[config.mk]
export PLATFORM = asap7
export DESIGN_NAME = time_syn_calc
export DESIGN_NICKNAME = d
export VERILOG_FILES = /design/src/rtl/time_syn_calc.sv
export SDC_FILE = /design/constraint.sdc
export NUM_CORES = 2
export LEC_CHECK = 0
export ABC_CLOCK_PERIOD_IN_PS = 1540
export BUFFER_PORTS_ARGS = -buffer_cell BUFx2_ASAP7_75t_R
export CORE_MARGIN = 3
export CORE_UTILIZATION = 56
export CORNER = TC
export CTS_BUF_LIST = BUFx8_ASAP7_75t_R
export DETAILED_ROUTE_END_ITERATION = 10
export PLACE_DENSITY_LB_ADDON = 0.25
export SYNTH_ARGS = -nofsm -noshare
export SYNTH_HDL_FRONTEND = slang
export SYNTH_SLANG_ARGS = --single-unit
[constraint.sdc]
# times in ps, capacitances in fF
create_clock -name i_clk -period 1540 [get_ports i_clk]
set_input_delay 154 -clock i_clk [delete_from_list [all_inputs] [get_ports i_clk]]
set_output_delay 154 -clock i_clk [all_outputs]
set_load 1 [all_outputs]
[src/rtl/time_syn_calc.sv]
// Slave-side time synchronisation: request/response exchange with the master,
// round-trip delay measurement and correction of the free-running local time.
module time_syn_calc #(
    parameter logic [63:0] P_TICK    = 64'd8,
    parameter logic [31:0] P_TIMEOUT = 32'd100000
) (
    input  logic        i_clk,
    input  logic        i_rst,
    input  logic        i_syn_start,
    input  logic [63:0] i_recv_std_time,
    input  logic        i_recv_std_valid,
    input  logic [63:0] i_recv_return_ts,
    input  logic        i_recv_return_valid,
    output logic        o_req_valid,
    output logic [63:0] o_req_ts,
    input  logic        i_req_ready,
    output logic [63:0] o_local_time,
    output logic [63:0] o_link_delay,
    output logic        o_syn_done,
    output logic        o_syn_err
);

    typedef enum logic [2:0] {
        S_IDLE,
        S_SEND_REQ,
        S_WAIT_RESP,
        S_CALC,
        S_ADJUST
    } state_e;

    state_e      state_q;
    logic [63:0] local_time_q;
    logic [63:0] req_ts_q;
    logic [63:0] t2_q;
    logic [63:0] ts_std_q;
    logic [63:0] echo_q;
    logic [63:0] t3_q;
    logic [63:0] delay_q;
    logic [63:0] link_delay_q;
    logic [31:0] tmo_cnt_q;
    logic        std_flag_q;
    logic        ret_flag_q;
    logic        req_valid_q;
    logic        done_q;
    logic        err_q;

    logic [31:0] tmo_cnt_d;
    logic        both_seen_d;
    logic [63:0] delay_d;
    logic [63:0] adj_time_d;

    always_comb begin
        tmo_cnt_d   = tmo_cnt_q + 32'd1;
        // A strobe arriving this cycle counts as already seen.
        both_seen_d = (std_flag_q | i_recv_std_valid) & (ret_flag_q | i_recv_return_valid);
        delay_d     = (t3_q - req_ts_q) >> 1;
        // Master time plus path delay plus time elapsed locally since t2 arrived.
        adj_time_d  = t2_q + delay_q + (local_time_q - ts_std_q) + P_TICK;
    end

    always_ff @(posedge i_clk or posedge i_rst) begin
        if (i_rst) begin
            state_q      <= S_IDLE;
            local_time_q <= '0;
            req_ts_q     <= '0;
            t2_q         <= '0;
            ts_std_q     <= '0;
            echo_q       <= '0;
            t3_q         <= '0;
            delay_q      <= '0;
            link_delay_q <= '0;
            tmo_cnt_q    <= '0;
            std_flag_q   <= 1'b0;
            ret_flag_q   <= 1'b0;
            req_valid_q  <= 1'b0;
            done_q       <= 1'b0;
            err_q        <= 1'b0;
        end else begin
            done_q       <= 1'b0;
            err_q        <= 1'b0;
            local_time_q <= local_time_q + P_TICK;
            case (state_q)
                S_IDLE: begin
                    if (i_syn_start) begin
                        req_ts_q    <= local_time_q;
                        std_flag_q  <= 1'b0;
                        ret_flag_q  <= 1'b0;
                        req_valid_q <= 1'b1;
                        state_q     <= S_SEND_REQ;
                    end
                end
                S_SEND_REQ: begin
                    if (req_valid_q && i_req_ready) begin
                        req_valid_q <= 1'b0;
                        tmo_cnt_q   <= '0;
                        state_q     <= S_WAIT_RESP;
                    end
                end
                S_WAIT_RESP: begin
                    if (i_recv_std_valid) begin
                        t2_q       <= i_recv_std_time;
                        ts_std_q   <= local_time_q;
                        std_flag_q <= 1'b1;
                    end
                    if (i_recv_return_valid) begin
                        echo_q     <= i_recv_return_ts;
                        t3_q       <= local_time_q;
                        ret_flag_q <= 1'b1;
                    end
                    if (both_seen_d) begin
                        state_q <= S_CALC;
                    end else if (tmo_cnt_d == P_TIMEOUT) begin
                        err_q   <= 1'b1;
                        state_q <= S_IDLE;
                    end else begin
                        tmo_cnt_q <= tmo_cnt_d;
                    end
                end
                S_CALC: begin
                    if (echo_q != req_ts_q) begin
                        err_q   <= 1'b1;
                        state_q <= S_IDLE;
                    end else begin
                        delay_q <= delay_d;
                        state_q <= S_ADJUST;
                    end
                end
                S_ADJUST: begin
                    local_time_q <= adj_time_d;
                    link_delay_q <= delay_q;
                    done_q       <= 1'b1;
                    state_q      <= S_IDLE;
                end
                default: state_q <= S_IDLE;
            endcase
        end
    end

    assign o_req_valid  = req_valid_q;
    assign o_req_ts     = req_ts_q;
    assign o_local_time = local_time_q;
    assign o_link_delay = link_delay_q;
    assign o_syn_done   = done_q;
    assign o_syn_err    = err_q;

endmodule

==> metrics <==
max cap viols=0; worst setup path class=reg2reg; crit start category=flop; Critical Path End Type=flop; HPWL Detailed=between 10,000 and 15,000 µm; Pins Over Slew Limit=15; clk_skew=7.04 ps; # diodes=0; Mapped Avg Cell Area=~0.14 µm²; drt pass-1 iters=4; final core utilization=63.7%; worst-margin pin slew=approximately 330 ps; most common cell in the netlist=DFFASRHQNx1; ratio of cells with drive above 1 in the final layout=roughly 38%; Via Count=just over 40k; CTS tree=done; clock tree buffer depth=3; number of buffers created by CTS=71; failing checks=max-slew violations; Yosys Warn Count=1; NumNets Final=around 5.1k; Post-CTS Resized=0; Synth async-reset ratio=100%; Cell Rows=115; Area Overhead vs Synth=11.9%; Die Span Y=between 30 and 40 µm; WL/cell=approximately 2.9 µm; Post-CTS Hold Buffers=0; CP Max Fanout=7; max incr delay on CP=approximately 84 ps; initial drt markers=~1.1k; Initial Util=between 50% and 60%; Seq/Total Area, Yosys=a little under two fifths; Root Driver=BUFx8; setup TNS=0 ps; fin crit share=between 50% and 60%; # fillers=roughly 5.4k; largest cells by area after synthesis=DFFASRHQNx1 (38%), OA21x2 (9.4%), NAND2x1 (6.3%); share of the synthesized area in the top cell type=between 30% and 40%; Hold Crit Class=reg2reg; Die X=37.5 µm; clock tree sinks=between 500 and 600; Synth area leader=DFFASRHQNx1; hold_sp=ret_flag_q$_DFFE_PP0P_; number of global-route vias before repair=roughly 36k; setup bufs post-CTS=0; drt drc=0; Critical Path RT=1615 ps; DIE AREA=1410 µm²; CP Cell Sequence=INVx1 -> FAx1 -> FAx1 -> INVx1 -> FAx1 -> INVx1 -> FAx1 -> OA211x2 -> AO221x1 -> AO221x1 -> AO221x1 -> AO21x1 -> AO21x1 -> AO221x1 -> AO21x1 -> XOR2x2 -> AO21x1; post-synthesis cell count=roughly 4.0k; DR vias/cell=about 7.9; Worst-Skew Late Latency=96 ps; clock-pin slew on the worst setup and hold paths=between 15 and 20 ps; relative slew slack=-2.03%; Most used DFF post-synth=DFFASRHQNx1; largest net degree at the start of global routing=between 150 and 200; Final min period=786 ps; overall routed net length=roughly 15,000 µm; Routability Congestion=approximately 0.65; worst r2r src=o_local_time[2]$_DFFE_PP0P_; Commonest cells post-synth=DFFASRHQNx1 (550), INVx1 (521), OA21x2 (512); number of synthesized register bits=550; I/O pin total=~330; GRT overflow=0; status=finished, violations left; Max Freq=about 1300 MHz; CORE AREA=976 µm²; IO buf count=between 300 and 400; Tot GR Track Use=~13%; Final Setup Violations=0; CP Launch Point=o_local_time[2]$_DFFE_PP0P_; number of H-tree levels=3; Yosys cell types=44; first-pass GRT wire length=21,900 µm; Critical Path AT=861 ps; Post-DRT Antenna Nets=0; RSZ-0062 raised after global routing=no; Mapped Area=about 560 µm²; Hold Vio Cnt, Final=0; critical path's slowest cell=FAx1
[cell type report]
type,instances,area [µm²],area share (%)
multi-input cells,2795,312,50.3
flip-flops and latches,550,208,33.6
repair buffers,355,27.5,4.43
tie cells,551,24.1,3.88
inverters,521,22.9,3.69
clock buffers,91,15.9,2.56
well taps,288,8.40,1.35
clock inverters,34,1.71,0.275
[placed cells by master (no fill, tap or decap), drive strengths merged, types with 25 or more instances in the layout]
| cell type | count |
|---|---|
| NAND2 | 401 |
| AO21 | 375 |
| XOR2 | 214 |
| AO22 | 25 |
| AOI21 | 41 |
| OR2 | 44 |
| XNOR2 | 161 |
| BUF | 446 |
| TIEHI | 550 |
| AND3 | 101 |
| OA21 | 512 |
| FA | 128 |
| AND4 | 26 |
| INV | 555 |
| NOR2 | 45 |
| AO221 | 29 |
| MAJ | 73 |
| AND2 | 301 |
| DFFASRHQN | 550 |
| OA211 | 53 |
| OAI21 | 59 |
| OR3 | 61 |
| AO32 | 31 |
| OR4 | 44 |
[metrics by stage]
stage	setup WS (ps)	instances	cell area [µm²]	hold WS, ps
final	754	5185	621	59.7
after global routing	733	5185	621	61.9
after CTS	763	5182	620	59.3
after detailed placement	767	5057	603	59.5
after global placement	778	5057	603	59.2
after floorplan	624	4577	579	57.1
[cell families after synthesis]
group | after synthesis | synth area share (%)
XOR/XNOR | 375 | 10.8
AO/OA/AOI/OAI | 1164 | 21.9
flip-flops | 550 | 37.5
AND/OR/NAND/NOR | 1055 | 17.1
buffers and inverters | 681 | 6.21
other | 2 | 0.0158
adder cells (fa/ha/maj) | 201 | 6.43
[critical path: cells and delay by family (launching register included)]
kind / cells / cell delay (ps)
buf+inv: 3 / 77
flops: 1 / 62
compound gates: 9 / 349
fa+ha+maj: 4 / 236
xor+xnor: 1 / 37
[path summary, 6_finish.rpt]
| path | slack [ps] | to | cells after the start |
|---|---|---|---|
| worst max register to register | 754 | o_local_time[54]$_DFF_PP0_ | 17 |
| max in group asynchronous | 1193 | t2_q[2]$_DFFE_PP0P_ | 4 |
| worst min register to register | 60 | ret_flag_q$_DFFE_PP0P_ | 1 |
| min in group asynchronous | 69 | t2_q[30]$_DFFE_PP0P_ | 2 |
| worst max-delay path | 754 | o_local_time[54]$_DFF_PP0_ | 17 |
| worst min-delay path | 60 | ret_flag_q$_DFFE_PP0P_ | 1 |
[layer usage]
metal	routed length (µm)	GRT usage, %
M2	5010	29.2
M3	7060	24.2
M4	2450	5.08
M5	593	2.98
M6	11	0
M7	0	0
[state kept, by name, indices dropped and copies added (netlist names)]
| name | count |
|---|---|
| o_req_ts | 64 |
| t2_q | 64 |
| echo_q | 64 |
| o_syn_err | 1 |
| ret_flag_q | 1 |
| o_local_time | 64 |
| o_syn_done | 1 |
| t3_q | 64 |
| delay_q | 63 |
| std_flag_q | 1 |
| o_req_valid | 1 |
| o_link_delay | 63 |
| state_q | 3 |
| ts_std_q | 64 |
| tmo_cnt_q | 32 |
Power is not shown: default switching activity piles up to over one toggle a cycle in this logic, so the estimate is an artifact.
